This run uses the IHP SG13G2 PDK with a modified .lib file. The gates' delay, capacitance and power values were changed, so the results differ from those of the original IHP SG13G2. The other PDK files (.lef, .gds, wire RC) are unchanged.

--- src/rtl/cond_unit_ex.sv ---
// Execute-stage condition unit: holds the NZCV flag register, evaluates the
// ARM condition field of the instruction in E and gates the decoder's
// write/branch requests into committed controls.
// Optional feature macro: CONDEX_PERF_EN adds a saturating SquashCnt output
// counting condition-failed live instructions.
module cond_unit_ex #(
    parameter logic [3:0] FLAG_RST = 4'b0000,
    parameter int         CNT_W    = 16
) (
    input  logic             clk,
    input  logic             reset,
    input  logic             ValidE,
    input  logic             StallE,
    input  logic             FlushE,
    input  logic [3:0]       CondE,
    input  logic [1:0]       FlagWE,
    input  logic             PCSE,
    input  logic             BranchE,
    input  logic             RegWE,
    input  logic             MemWE,
    input  logic             NoWriteE,
    input  logic [3:0]       ALUFlags,
    output logic             CondExE,
    output logic             PCSrcE,
    output logic             BranchTakenE,
    output logic             RegWriteE,
    output logic             MemWriteE,
`ifdef CONDEX_PERF_EN
    output logic [CNT_W-1:0] SquashCnt,
`endif
    output logic [3:0]       Flags
);

    logic [3:0] flags_q;
    logic       flag_n, flag_z, flag_c, flag_v;
    logic       cond_pass;
    logic       live;

    assign {flag_n, flag_z, flag_c, flag_v} = flags_q;
    assign Flags = flags_q;

    // Evaluate the condition field against the registered flags.
    always_comb begin
        // NOTE: assign a default before the case so every path drives the
        // output; a missing branch would otherwise infer a latch.
        cond_pass = 1'b0;
        case (CondE)
            4'b0000: cond_pass = flag_z;                          // EQ
            4'b0001: cond_pass = ~flag_z;                         // NE
            4'b0010: cond_pass = flag_c;                          // CS
            4'b0011: cond_pass = ~flag_c;                         // CC
            4'b0100: cond_pass = flag_n;                          // MI
            4'b0101: cond_pass = ~flag_n;                         // PL
            4'b0110: cond_pass = flag_v;                          // VS
            4'b0111: cond_pass = ~flag_v;                         // VC
            4'b1000: cond_pass = flag_c & ~flag_z;                // HI
            4'b1001: cond_pass = ~flag_c | flag_z;                // LS
            4'b1010: cond_pass = (flag_n == flag_v);              // GE
            4'b1011: cond_pass = (flag_n != flag_v);              // LT
            4'b1100: cond_pass = ~flag_z & (flag_n == flag_v);    // GT
            4'b1101: cond_pass = flag_z | (flag_n != flag_v);     // LE
            4'b1110: cond_pass = 1'b1;                            // AL
            default: cond_pass = 1'b0;                            // reserved: never
        endcase
    end

    // A slot commits only when it holds a real, unstalled, unflushed instruction.
    assign live         = ValidE & ~StallE & ~FlushE & ~reset;
    assign CondExE      = live & cond_pass;
    assign PCSrcE       = PCSE & CondExE;
    assign BranchTakenE = BranchE & CondExE;
    assign RegWriteE    = RegWE & ~NoWriteE & CondExE;
    assign MemWriteE    = MemWE & CondExE;

    // Flag register: N,Z and C,V halves update independently; no bypass, so
    // the next instruction sees the new value in its own E cycle.
    always_ff @(posedge clk) begin
        // NOTE: sequential state uses non-blocking assignments so every
        // register samples its inputs from before the edge.
        if (reset) begin
            flags_q <= FLAG_RST;
        end else begin
            if (CondExE && FlagWE[1]) flags_q[3:2] <= ALUFlags[3:2];
            if (CondExE && FlagWE[0]) flags_q[1:0] <= ALUFlags[1:0];
        end
    end

`ifdef CONDEX_PERF_EN
    logic [CNT_W-1:0] squash_q;

    // Saturating count of live instructions whose condition failed.
    always_ff @(posedge clk) begin
        if (reset) begin
            squash_q <= '0;
        end else if (live && !cond_pass && (squash_q != {CNT_W{1'b1}})) begin
            squash_q <= squash_q + 1'b1;
        end
    end

    assign SquashCnt = squash_q;
`else
    // Counter width is meaningless without the counter.
    localparam int unused_cnt_w = CNT_W;
`endif

endmodule

--- config.mk ---
export PLATFORM = ihp-sg13g2
export DESIGN_NAME = cond_unit_ex
export DESIGN_NICKNAME = d
export VERILOG_FILES = /design/src/rtl/cond_unit_ex.sv
export SDC_FILE = /design/constraint.sdc
export NUM_CORES = 1
export LEC_CHECK = 0
export BUFFER_PORTS_ARGS = -buffer_cell sg13g2_buf_2
export CORE_AREA = 30 30 93 96
export CTS_BUF_LIST = sg13g2_buf_16
export CTS_CLUSTER_SIZE = 8
export DETAILED_ROUTE_END_ITERATION = 10
export DIE_AREA = 0 0 123 126
export GPL_TIMING_DRIVEN = 0
export HOLD_SLACK_MARGIN = 0.1
export LIB_FILES = /design/modified/sg13g2_stdcell_typ_1p20V_25C.lib
export SLEW_MARGIN = 10
export SYNTH_ARGS = -nofsm -noshare
export SYNTH_HDL_FRONTEND = slang
export SYNTH_SLANG_ARGS = --single-unit
--- constraint.sdc ---
create_clock -name clk -period 0.82 [get_ports clk]
set_clock_uncertainty 0.15 [all_clocks]
set_input_delay 0.041 -clock clk [delete_from_list [all_inputs] [get_ports clk]]
set_output_delay 0.041 -clock clk [all_outputs]
set_load 0.05 [all_outputs]
--- ihp-sg13g2_excerpts/config.mk ---
# Excerpt of ihp-sg13g2/config.mk
# The design's config.mk overrides what is set with ?=.
export DONT_USE_CELLS += \
sg13g2_lgcp_1 \
sg13g2_sighold \
sg13g2_slgcp_1 \
sg13g2_dfrbp_2
export IO_PLACER_V ?= Metal2
export IO_PLACER_H ?= Metal3
export MIN_ROUTING_LAYER    ?= Metal2
export MAX_ROUTING_LAYER    ?= Metal5
--- ihp-sg13g2_excerpts/tech.lef ---
# Excerpt of ihp-sg13g2/lef/sg13g2_tech.lef
LAYER Metal2
  TYPE ROUTING ;
  DIRECTION VERTICAL ;
  PITCH 0.48 ;
  WIDTH 0.20 ;
END Metal2
LAYER Metal3
  TYPE ROUTING ;
  DIRECTION HORIZONTAL ;
  PITCH 0.42 ;
  WIDTH 0.20 ;
END Metal3
LAYER Metal4
  TYPE ROUTING ;
  DIRECTION VERTICAL ;
  PITCH 0.48 ;
  WIDTH 0.20 ;
END Metal4
LAYER Metal5
  TYPE ROUTING ;
  DIRECTION HORIZONTAL ;
  PITCH 0.42 ;
  WIDTH 0.20 ;
END Metal5
# Excerpt of ihp-sg13g2/lef/sg13g2_stdcell.lef
SITE CoreSite
  CLASS CORE ;
  SIZE 0.48 BY 3.78 ;
END CoreSite
--- ihp-sg13g2_excerpts/setRC.tcl ---
# Excerpt of ihp-sg13g2/setRC.tcl
# Resistance in kohm and capacitance in pF, per um of wire. Final timing uses extracted values instead.
set_layer_rc -layer Metal2 -resistance 2.53519E-03 -capacitance 1.69121E-04
set_layer_rc -layer Metal3 -resistance 1.54329E-03 -capacitance 1.82832E-04
set_layer_rc -layer Metal4 -resistance 6.31424E-04 -capacitance 1.66454E-04
set_layer_rc -layer Metal5 -resistance 6.84051E-04 -capacitance 8.57431E-05
set_wire_rc -signal -resistance 2.07259E-03 -capacitance 1.73072E-04
set_wire_rc -clock -resistance 2.48603E-03 -capacitance 1.44812E-04
--- ihp-sg13g2_excerpts/modified/cells.lib ---
/* modified .lib: these are not the original PDK's values */
/* An excerpt, not the whole library; the values are the modified ones that the flow read. It holds,
   for a selection of cell families, the type with the most instances after synthesis. It also
   covers part of the worst setup path after layout. Some of that path's arcs have their delay
   table, with only the index points near the path's slews and loads. The other tables are samples,
   cut to their first index points. Other cells, attributes and tables are omitted. */
/* /design/modified/sg13g2_stdcell_typ_1p20V_25C.lib (modified) */
library (sg13g2_stdcell_typ_1p20V_25C) {
  delay_model : table_lookup;
  capacitive_load_unit (1,pf);
  leakage_power_unit : "1pW";
  time_unit : "1ns";
  voltage_unit : "1V";
  nom_voltage : 1.2;
  power_lut_template (POWER_7x7ds1) {
    variable_1 : input_transition_time;
    variable_2 : total_output_net_capacitance;
  }
  lu_table_template (TIMING_DELAY_7x7ds1) {
    variable_1 : input_net_transition;
    variable_2 : total_output_net_capacitance;
  }
  power_lut_template (passive_POWER_7x1ds1) {
    variable_1 : input_transition_time;
  }
  cell (sg13g2_a21oi_1) {
    area : 9.072;
    cell_leakage_power : 327.404;
    pin (Y) {
      direction : "output";
      function : "!((A1*A2)+B1)";
    }
    pin (A1) {
      direction : "input";
      capacitance : 0.00337559;
      rise_capacitance : 0.00334423;
      fall_capacitance : 0.00340695;
    }
    pin (A2) {
      direction : "input";
      capacitance : 0.00341543;
      rise_capacitance : 0.00346732;
      fall_capacitance : 0.00336354;
    }
    pin (B1) {
      direction : "input";
      capacitance : 0.00322368;
      rise_capacitance : 0.00330266;
      fall_capacitance : 0.00314472;
    }
  }
  cell (sg13g2_a21oi_2) {
    area : 14.5152;
    pin (Y) {
      direction : "output";
      function : "!((A1*A2)+B1)";
      timing () {
        related_pin : "A1";
        timing_sense : negative_unate;
        timing_type : combinational;
        cell_fall (TIMING_DELAY_7x7ds1) {
          index_1 ("0.0186, 0.0966");
          index_2 ("0.001, 0.0468, 0.078");
          values ( \
            "0.0227395, 0.0841863, 0.12463", \
            "0.0401461, 0.110666, 0.1514" \
          );
        }
      }
    }
    pin (A1) {
      direction : "input";
      capacitance : 0.0065106;
      rise_capacitance : 0.00644908;
      fall_capacitance : 0.00657212;
    }
    pin (A2) {
      direction : "input";
      capacitance : 0.00680991;
      rise_capacitance : 0.00691192;
      fall_capacitance : 0.0067079;
    }
    pin (B1) {
      direction : "input";
      capacitance : 0.00631692;
      rise_capacitance : 0.00647545;
      fall_capacitance : 0.00615839;
    }
  }
  cell (sg13g2_and2_1) {
    area : 9.072;
    cell_leakage_power : 183.021;
    pin (X) {
      direction : "output";
      function : "(A*B)";
      internal_power () {
        related_pin : "B";
        rise_power (POWER_7x7ds1) {
          index_1 ("0.0186, 0.0966, 0.174");
          index_2 ("0.001, 0.0234");
          values ( \
            "0.012873, 0.013536", \
            "0.0124668, 0.0130604", \
            "0.0123929, 0.0128876" \
          );
        }
      }
    }
    pin (A) {
      direction : "input";
      capacitance : 0.00236458;
      rise_capacitance : 0.00236626;
      fall_capacitance : 0.00236289;
    }
    pin (B) {
      direction : "input";
      capacitance : 0.00235859;
      rise_capacitance : 0.00240823;
      fall_capacitance : 0.00230895;
    }
  }
  cell (sg13g2_and2_2) {
    area : 10.8864;
    pin (X) {
      direction : "output";
      function : "(A*B)";
      timing () {
        related_pin : "A";
        timing_sense : positive_unate;
        timing_type : combinational;
        cell_rise (TIMING_DELAY_7x7ds1) {
          index_1 ("0.0186, 0.0966");
          index_2 ("0.001, 0.0468");
          values ( \
            "0.0574565, 0.111935", \
            "0.0829094, 0.137977" \
          );
        }
      }
    }
    pin (A) {
      direction : "input";
      capacitance : 0.00236094;
      rise_capacitance : 0.00236466;
      fall_capacitance : 0.00235721;
    }
    pin (B) {
      direction : "input";
      capacitance : 0.00237449;
      rise_capacitance : 0.00242861;
      fall_capacitance : 0.00232038;
    }
  }
  cell (sg13g2_buf_8) {
    area : 23.5872;
    pin (X) {
      direction : "output";
      function : "A";
      timing () {
        related_pin : "A";
        timing_sense : positive_unate;
        timing_type : combinational;
        cell_rise (TIMING_DELAY_7x7ds1) {
          index_1 ("0.0186, 0.0966");
          index_2 ("0.001, 0.1872");
          values ( \
            "0.0502834, 0.11584", \
            "0.0843107, 0.150926" \
          );
        }
      }
    }
    pin (A) {
      direction : "input";
      capacitance : 0.0113068;
      rise_capacitance : 0.0114957;
      fall_capacitance : 0.011118;
    }
  }
  cell (sg13g2_dfrbpq_1) {
    area : 48.9888;
    cell_leakage_power : 964.875;
    pin (Q) {
      direction : "output";
      function : "IQ";
    }
    pin (CLK) {
      direction : "input";
      capacitance : 0.00296356;
      rise_capacitance : 0.0031772;
      fall_capacitance : 0.0027143;
      internal_power () {
        rise_power (passive_POWER_7x1ds1) {
          index_1 ("0.0186, 0.0966, 0.174");
          values ( \
            "0.0144713, 0.0139653, 0.0139998" \
          );
        }
      }
    }
    pin (D) {
      direction : "input";
      capacitance : 0.00151899;
      rise_capacitance : 0.0015082;
      fall_capacitance : 0.0015298;
    }
    pin (RESET_B) {
      direction : "input";
      capacitance : 0.00544273;
      rise_capacitance : 0.00545335;
      fall_capacitance : 0.00543387;
    }
    ff (IQ,IQN) {
      clear : "RESET_B'";
      clocked_on : "CLK";
      next_state : "D";
    }
  }
  cell (sg13g2_dfrbpq_2) {
    area : 50.8032;
    pin (Q) {
      direction : "output";
      function : "IQ";
      timing () {
        related_pin : "CLK";
        timing_sense : non_unate;
        timing_type : rising_edge;
        cell_rise (TIMING_DELAY_7x7ds1) {
          index_1 ("0.0186, 0.0966");
          index_2 ("0.001, 0.0468");
          values ( \
            "0.103837, 0.148332", \
            "0.127117, 0.171607" \
          );
        }
      }
    }
    pin (CLK) {
      direction : "input";
      capacitance : 0.00297359;
      rise_capacitance : 0.0031876;
      fall_capacitance : 0.00272391;
    }
    pin (D) {
      direction : "input";
      capacitance : 0.00152291;
      rise_capacitance : 0.00151226;
      fall_capacitance : 0.00153357;
    }
    pin (RESET_B) {
      direction : "input";
      capacitance : 0.00548987;
      rise_capacitance : 0.00550096;
      fall_capacitance : 0.00548064;
    }
    ff (IQ,IQN) {
      clear : "RESET_B'";
      clocked_on : "CLK";
      next_state : "D";
    }
  }
  cell (sg13g2_inv_1) {
    area : 5.4432;
    cell_leakage_power : 126.636;
    pin (Y) {
      direction : "output";
      function : "!(A)";
      timing () {
        related_pin : "A";
        timing_sense : negative_unate;
        timing_type : combinational;
        cell_rise (TIMING_DELAY_7x7ds1) {
          index_1 ("0.0186, 0.0966, 0.174");
          index_2 ("0.001, 0.0234, 0.039");
          values ( \
            "0.0108993, 0.0449954, 0.0679126", \
            "0.0211117, 0.0675109, 0.0913413", \
            "0.0262134, 0.0853459, 0.111956" \
          );
        }
      }
    }
    pin (A) {
      direction : "input";
      capacitance : 0.00255203;
      rise_capacitance : 0.00259809;
      fall_capacitance : 0.00250598;
    }
  }
  cell (sg13g2_mux2_1) {
    area : 18.144;
    cell_leakage_power : 426.166;
    pin (X) {
      direction : "output";
      function : "(!S*A0)+(S*A1)";
      timing () {
        related_pin : "A0";
        timing_sense : positive_unate;
        timing_type : combinational;
        cell_rise (TIMING_DELAY_7x7ds1) {
          index_1 ("0.0186, 0.0966, 0.174");
          index_2 ("0.001, 0.0234");
          values ( \
            "0.0474351, 0.0898365", \
            "0.068758, 0.111359", \
            "0.083268, 0.126405" \
          );
        }
      }
      internal_power () {
        related_pin : "S";
        rise_power (POWER_7x7ds1) {
          index_1 ("0.0186, 0.0966");
          index_2 ("0.001, 0.0234");
          values ( \
            "0.0162474, 0.0169287", \
            "0.0160839, 0.0167306" \
          );
        }
      }
    }
    pin (A0) {
      direction : "input";
      capacitance : 0.00375374;
      rise_capacitance : 0.00381106;
      fall_capacitance : 0.00369641;
    }
    pin (A1) {
      direction : "input";
      capacitance : 0.00389422;
      rise_capacitance : 0.00395132;
      fall_capacitance : 0.00383713;
    }
    pin (S) {
      direction : "input";
      capacitance : 0.00681792;
      rise_capacitance : 0.0068804;
      fall_capacitance : 0.00675544;
    }
  }
  cell (sg13g2_nand2b_1) {
    area : 9.072;
    cell_leakage_power : 253.377;
    pin (Y) {
      direction : "output";
      function : "!(!A_N*B)";
      timing () {
        related_pin : "A_N";
        timing_sense : positive_unate;
        timing_type : combinational;
        cell_rise (TIMING_DELAY_7x7ds1) {
          index_1 ("0.0186, 0.0966, 0.174");
          index_2 ("0.001, 0.0234, 0.039");
          values ( \
            "0.0395883, 0.0893479, 0.122424", \
            "0.0649352, 0.115129, 0.148347", \
            "0.080921, 0.131573, 0.164739" \
          );
        }
      }
    }
    pin (A_N) {
      direction : "input";
      capacitance : 0.00197312;
      rise_capacitance : 0.00199945;
      fall_capacitance : 0.00194679;
    }
    pin (B) {
      direction : "input";
      capacitance : 0.00266233;
      rise_capacitance : 0.00276646;
      fall_capacitance : 0.0025582;
    }
  }
  cell (sg13g2_nor2b_1) {
    area : 9.072;
    cell_leakage_power : 247.49;
    pin (Y) {
      direction : "output";
      function : "!(A+!B_N)";
    }
    pin (A) {
      direction : "input";
      capacitance : 0.00315736;
      rise_capacitance : 0.00323717;
      fall_capacitance : 0.00307755;
    }
    pin (B_N) {
      direction : "input";
      capacitance : 0.0024472;
      rise_capacitance : 0.00247982;
      fall_capacitance : 0.0024146;
    }
  }
  cell (sg13g2_nor4_2) {
    area : 21.7728;
    pin (Y) {
      direction : "output";
      function : "!(A+B+C+D)";
      timing () {
        related_pin : "A";
        timing_sense : negative_unate;
        timing_type : combinational;
        cell_rise (TIMING_DELAY_7x7ds1) {
          index_1 ("0.0186, 0.0966, 0.174");
          index_2 ("0.001, 0.0468, 0.078");
          values ( \
            "0.083403, 0.289585, 0.42787", \
            "0.102495, 0.30909, 0.447871", \
            "0.114986, 0.32374, 0.462679" \
          );
        }
      }
    }
    pin (A) {
      direction : "input";
      capacitance : 0.00621959;
      rise_capacitance : 0.00614774;
      fall_capacitance : 0.00629143;
    }
    pin (B) {
      direction : "input";
      capacitance : 0.00617453;
      rise_capacitance : 0.00615579;
      fall_capacitance : 0.00619326;
    }
    pin (C) {
      direction : "input";
      capacitance : 0.00612582;
      rise_capacitance : 0.00615616;
      fall_capacitance : 0.00609549;
    }
    pin (D) {
      direction : "input";
      capacitance : 0.00597669;
      rise_capacitance : 0.00617617;
      fall_capacitance : 0.0057772;
    }
  }
  cell (sg13g2_o21ai_1) {
    area : 9.072;
    cell_leakage_power : 339.395;
    pin (Y) {
      direction : "output";
      function : "!((A1+A2)*B1)";
      timing () {
        related_pin : "A1";
        timing_sense : negative_unate;
        timing_type : combinational;
        cell_rise (TIMING_DELAY_7x7ds1) {
          index_1 ("0.0186, 0.0966, 0.174");
          index_2 ("0.001, 0.0234");
          values ( \
            "0.0374312, 0.125231", \
            "0.053395, 0.143378", \
            "0.063775, 0.158908" \
          );
        }
      }
    }
    pin (A1) {
      direction : "input";
      capacitance : 0.00320297;
      rise_capacitance : 0.00329097;
      fall_capacitance : 0.00311497;
    }
    pin (A2) {
      direction : "input";
      capacitance : 0.00317357;
      rise_capacitance : 0.00335116;
      fall_capacitance : 0.00299598;
    }
    pin (B1) {
      direction : "input";
      capacitance : 0.00304915;
      rise_capacitance : 0.00313464;
      fall_capacitance : 0.00296366;
    }
  }
  cell (sg13g2_or2_2) {
    area : 10.8864;
    cell_leakage_power : 359.775;
    pin (X) {
      direction : "output";
      function : "(A+B)";
      timing () {
        related_pin : "B";
        timing_sense : positive_unate;
        timing_type : combinational;
        cell_rise (TIMING_DELAY_7x7ds1) {
          index_1 ("0.0966, 0.174, 0.3294");
          index_2 ("0.001, 0.0468, 0.078");
          values ( \
            "0.0521699, 0.0889547, 0.111178", \
            "0.0655192, 0.103383, 0.125588", \
            "0.0847355, 0.124886, 0.146963" \
          );
        }
      }
    }
    pin (A) {
      direction : "input";
      capacitance : 0.00223504;
      rise_capacitance : 0.00222438;
      fall_capacitance : 0.00224572;
    }
    pin (B) {
      direction : "input";
      capacitance : 0.0020781;
      rise_capacitance : 0.00212579;
      fall_capacitance : 0.00203041;
    }
  }
  cell (sg13g2_tiehi) {
    area : 7.2576;
    cell_leakage_power : 124.842;
    pin (L_HI) {
      direction : "output";
      function : "1";
    }
  }
  cell (sg13g2_xnor2_1) {
    area : 14.5152;
    cell_leakage_power : 420.697;
    pin (Y) {
      direction : "output";
      function : "!(A^B)";
      timing () {
        related_pin : "A";
        timing_sense : non_unate;
        timing_type : combinational;
        cell_rise (TIMING_DELAY_7x7ds1) {
          index_1 ("0.0186, 0.0966");
          index_2 ("0.001, 0.0234, 0.039");
          values ( \
            "0.0299179, 0.102528, 0.151991", \
            "0.0450658, 0.120221, 0.169883" \
          );
        }
      }
    }
    pin (A) {
      direction : "input";
      capacitance : 0.00556557;
      rise_capacitance : 0.00559843;
      fall_capacitance : 0.00553271;
    }
    pin (B) {
      direction : "input";
      capacitance : 0.00503743;
      rise_capacitance : 0.00505851;
      fall_capacitance : 0.00501634;
    }
  }
}
The following results are with the modified .lib, not the original.
Word level (Yosys, flattened, before mapping)
Index checks and enable logic that the tools add are counted.

word-level totals
  logic and storage cells = 43
  flip-flop bits (word level) = 4
  output and inout port bits = 9
  input bits = 20

operators by class
  equal/unequal tests = 16
  multiplexer cells = 1
  bitwise gates (word level) = 21
  reductions and logical operators = 3

operators by type and width
  operator            count
  $eq 4x4->1 const B  7
  $eq 4x3->1 const B  4
  $pmux 1 s15         1
  $and 1x1->1         11
  $eq 4x2->1 const B  2
  $not 1->1           8
  $eq 4x1->1 const B  1
  $logic_not 4->1     1
  $logic_and 1x1->1   2
  $or 1x1->1          2
  $eq 1x1->1          1
  $ne 1x1->1          1

Longest topological paths before layout
  depth after elaboration = 6
  gate-level depth with buffers = 6
  gate-level depth less buffers = 6

Worst setup path before layout
OpenSTA, ideal clock, no wires.

  path type = register to output
  from = register flags_q[3] (netlist: Flags[3])
  to = output BranchTakenE
  path slack = -0.171 ns
  data arrival time = 0.800 ns
  data required time = 0.629 ns
  stages on the path, launching flop included = 7
  buffers on the path = 0
  cells stage by stage = dfrbpq_1 xnor2_1 mux2_1 and4_1 nor4_2 or2_2 and2_1

between the ends
  longest elaborated chain between the ends = 5
  elaborated cells between the ends (all ways) = 8
  those cells by class = eq/ne: 2; mux: 1; bitwise: 5

RTL lines
  element                                    RTL line  source
  start: declaration                         34        logic [3:0] flags_q;
  start signal: assignment                   83        if (CondExE && FlagWE[1]) flags_q[3:2] <= ALUFlags[3:2];
  $ne 1x1->1 or $eq 1x1->1 (tied branches)   --
  $or 1x1->1 or $and 1x1->1 (tied branches)  61, 60
  $pmux 1 s15 *                              47        case (CondE)
  $and 1x1->1 *                              69        assign CondExE = live & cond_pass;
  net CondExE                                23        output logic CondExE,
  $and 1x1->1 *                              71        assign BranchTakenE = BranchE & CondExE;
  end: declaration                           25        output logic BranchTakenE,

Mark *: on every way through the listed nets, which the timed path passes. The rest lies on a longest branch.

Worst setup path after layout
  from = register flags_q[0] (netlist: Flags[0])
  to = output RegWriteE

between the ends
  longest elaborated chain between the ends = 5
  elaborated cells between the ends (all ways) = 8
  those cells by class = eq/ne: 2; mux: 1; bitwise: 5

RTL lines
  element                                    RTL line  source
  start signal: assignment                   84        if (CondExE && FlagWE[0]) flags_q[1:0] <= ALUFlags[1:0];
  $ne 1x1->1 or $eq 1x1->1 (tied branches)   --
  $or 1x1->1 or $and 1x1->1 (tied branches)  61, 60
  $pmux 1 s15 *                              47
  $and 1x1->1 *                              69
  $and 1x1->1 *                              72        assign RegWriteE = RegWE & ~NoWriteE & CondExE;
  end: declaration                           26        output logic RegWriteE,

Every way passes the cells marked *; elsewhere a longest branch is shown, timed or not.

The excerpt's cells in the synthesized netlist
instances and area
  library cell                  count  area of all instances (sq um)
  mux2_1                        5      90.7
  dfrbpq_1                      4      196.0
  and2_1                        4      36.3
  nor2b_1                       4      36.3
  inv_1                         4      21.8
  o21ai_1                       3      27.2
  xnor2_1                       2      29.0
  a21oi_1                       2      18.1
  nand2b_1                      2      18.1
  nor4_2                        1      21.8
  or2_2                         1      10.9
  tiehi                         1      7.3
  types not in the excerpt (7)  9      123.4
  all cells                     42     636.9

Slew, load and delay along the final worst setup path
Extracted parasitics: loads include the wires, and delays are computed at the effective capacitance, not at the whole load.

start of the path
  path type = register to output
  clock arrival at the launching flip-flop = 0.1058 ns

arcs
  library cell  arc     edges       input wire delay (ns)  input slew (ns)  fanout  load capacitance (pF)  cell delay (ns)
  dfrbpq_2      CLK->Q  rise->rise  0.0000                 0.0148           3       0.0152                 0.1165
  xnor2_1       A->Y    rise->rise  0.0002                 0.0273           3       0.0130                 0.0706
  mux2_1        A0->X   rise->rise  0.0001                 0.0729           2       0.0102                 0.0797
  a21oi_2       A1->Y   rise->fall  0.0001                 0.0351           1       0.0090                 0.0374
  nor4_2        A->Y    fall->rise  0.0001                 0.0296           2       0.0096                 0.1249
  or2_2         B->X    rise->rise  0.0002                 0.1047           5       0.0178                 0.0670
  and2_2        A->X    rise->rise  0.0002                 0.0255           1       0.0124                 0.0732
  buf_8         A->X    rise->rise  0.0001                 0.0297           1       0.0581                 0.0747

at the end point
  data arrival time = 0.7519 ns
  data required time = 0.6290 ns
  path slack = -0.1229 ns

The following results are with the modified .lib, not the original.
==> impl_metrics.ini <==
[outcome]
outcome = complete, but fails checks
violations = setup timing

[synthesis]
synthFlopType = dfrbpq_1
synth_top_area_share = 0.308
synthesis.instances = 42
ys_top_cells_by_area = dfrbpq_1 31%, mux2_1 14%, mux4_1 6.0%
yosys.area_share.xor_xnor = 0.0456
yosysTopAreaCell = dfrbpq_1
synth_area_per_cell_um2 = 15.2
synth.distinct_cells = 19
synth_comb_area_leader = simple AND/OR/NAND/NOR gates
yosysSeqAreaShare = 0.308
synth_compound_area_frac = 0.0712
synth_seq_cells = 4
syn-cell-area_um2 = 637
yosysWarnings = 1
synth-simple-area-share = 0.296
synth.mux.area_fraction = 0.234

[sta]
hold_violations = 0
rsz0062_at_grt = true
max_freq_mhz = 1060
final-setup-viol-count = 9
drv_slew = 0
fin_ws_ps = -123
tightest_slew_ps = 133
fin_crit_sh = 1.15
fin_crit_ps = 943
relSlewSlack = 0.947
drv_fanout = 0

[setup_path]
end_kind = output pin
start_kind = register
arrival_ps = 750
critPathMaxFanout = 5
worstSetupPathType = register to output pin
required_ps = 630

[cells_and_area]
utilization = 0.317
final_common_cell = buf_2
final_cell_mix = 24 x buf_2, 7 x dlygate4sd3_1, 5 x mux2_1
n_antenna_cell = 0
layout-drive-gt1-share = 0.494
largest_reg_flops = 4
fillCellCount = 276
nNetsFinal = 109
area_growth_pct = 99.4

[route]
vias = 387
wl_per_cell_um = 26.2
dr.first_iter.drc_count = 14
drt_wl_total_mm = 2.28
firstDrtPassIters = 3
wl_metal2_mm = 1.50
wl_metal4_um = 14
antenna_left = 0
metal3_length_um = 759
vias_per_cell = 4.45
drc = 0

[global_routing]
grt_max_degree = 6
antenna_found_initial = 0
grt.overflow.total = 0
grt_pass1_wl_mm = 3.07
groute.usage.overall = 0.0199
grt_pass1_vias = 384

[floorplan]
taps = 0
ioPinCount = 29
die_w_um = 123
rows = 17
start_util = 0.159
coreArea_um2 = 4010
fp.dieH_um = 126
design.die.area_um2 = 15500

[clock_network]
cts_buffers = 3
clock-sinks = 4
cts_tree = built
cts_root_buffer = buf_16
clkTransAtPathRegs_ps = 10
ctsLongestPathBuffers = 2
htreeDepth = 1
clk_latency_ps = 110

[flow_run]
maxCapViolCount = 0

[worst_hold_path]
hold_path_class = primary input to register

[power]
leakage_nw = 380
power_w = 0.00117
power_density_nw_per_um2 = 919
vdd_drop_max_v = 0.0117

[placed_design]
dp.final_hpwl_mm = 1.97
io_buffers = 28
routabilityCongestion = 0.506
[per-stage QoR]
| stage | setup slack [ps] | hold WS (ps) | setup TNS [ps] | area (µm²) | std cells |
|---|---|---|---|---|---|
| final | -123 | 115 | -956 | 1270 | 87 |
| after global routing | -164 | 126 | -1350 | 1270 | 87 |
| after CTS | -166 | 121 | -1270 | 1270 | 87 |
| after detailed placement | -144 | 26.6 | -965 | 929 | 73 |
| after global placement | -148 | 23.9 | -994 | 929 | 73 |
| after floorplan | -62.3 | -30.2 | -444 | 675 | 45 |
[per-layer routing]
layer,global-route usage,vias up,part of all wire
Metal1,-,233,-
Metal2,0.0577,148,0.66
Metal3,0.0261,6,0.33
Metal4,0,0,0.0061
Metal5,0,-,0
[final timing paths]
path	from	end	slack [ps]	depth (start not counted)
max	Flags[0]	RegWriteE	-120	7
min	StallE	Flags[3]	110	6
max reg2reg	Flags[0]	Flags[1]	-90	7
min reg2reg	Flags[1]	Flags[1]	120	2
[kinds of logic after synthesis]
kind of cell | count (synthesis)
other | 1
buffers and inverters | 4
multiplexers | 7
flip-flops | 4
XOR/XNOR | 2
AO/OA/AOI/OAI | 5
AND/OR/NAND/NOR | 19
[critical path, stage by stage, from the launching register on]
cell and delay [ps]:
dfrbpq_2 120, xnor2_1 70, mux2_1 80, a21oi_2 40
nor4_2 120, or2_2 70, and2_2 70, buf_8 70
[synthesized netlist by cell type, types with 2 or more instances]
cell type / number
mux2_1: 5
nand2b_1: 2
and2_1: 4
nand2_1: 2
nor2b_1: 4
inv_1: 4
dfrbpq_1: 4
a21oi_1: 2
o21ai_1: 3
nor2_1: 2
xnor2_1: 2
[final cells by class]
type / instances / area, µm² / area share
tie: 4 / 29.0 / 0.0229
sequential: 4 / 200 / 0.157
timing repair buffer: 39 / 455 / 0.359
multi-input combinational: 33 / 428 / 0.337
clock buffer: 3 / 136 / 0.107
inverter: 4 / 21.8 / 0.0171
[what timing repair did]
action,4_1_cts,5_1_grt
setup buffers,4,0
hold buffers,7,0
pin swaps,5,4
resized for setup,8,1
setup endpoints to repair,9,9
gates cloned,0,0
hold endpoints to repair,4,0
[power breakdown]
group	total, W	switching [W]	internal [W]
Sequential	0.000355	0.00000171	0.000354
Clock	0.000676	0.000119	0.000557
Combinational	0.000135	0.0000476	0.0000879
(Power assumes the default switching activity.)
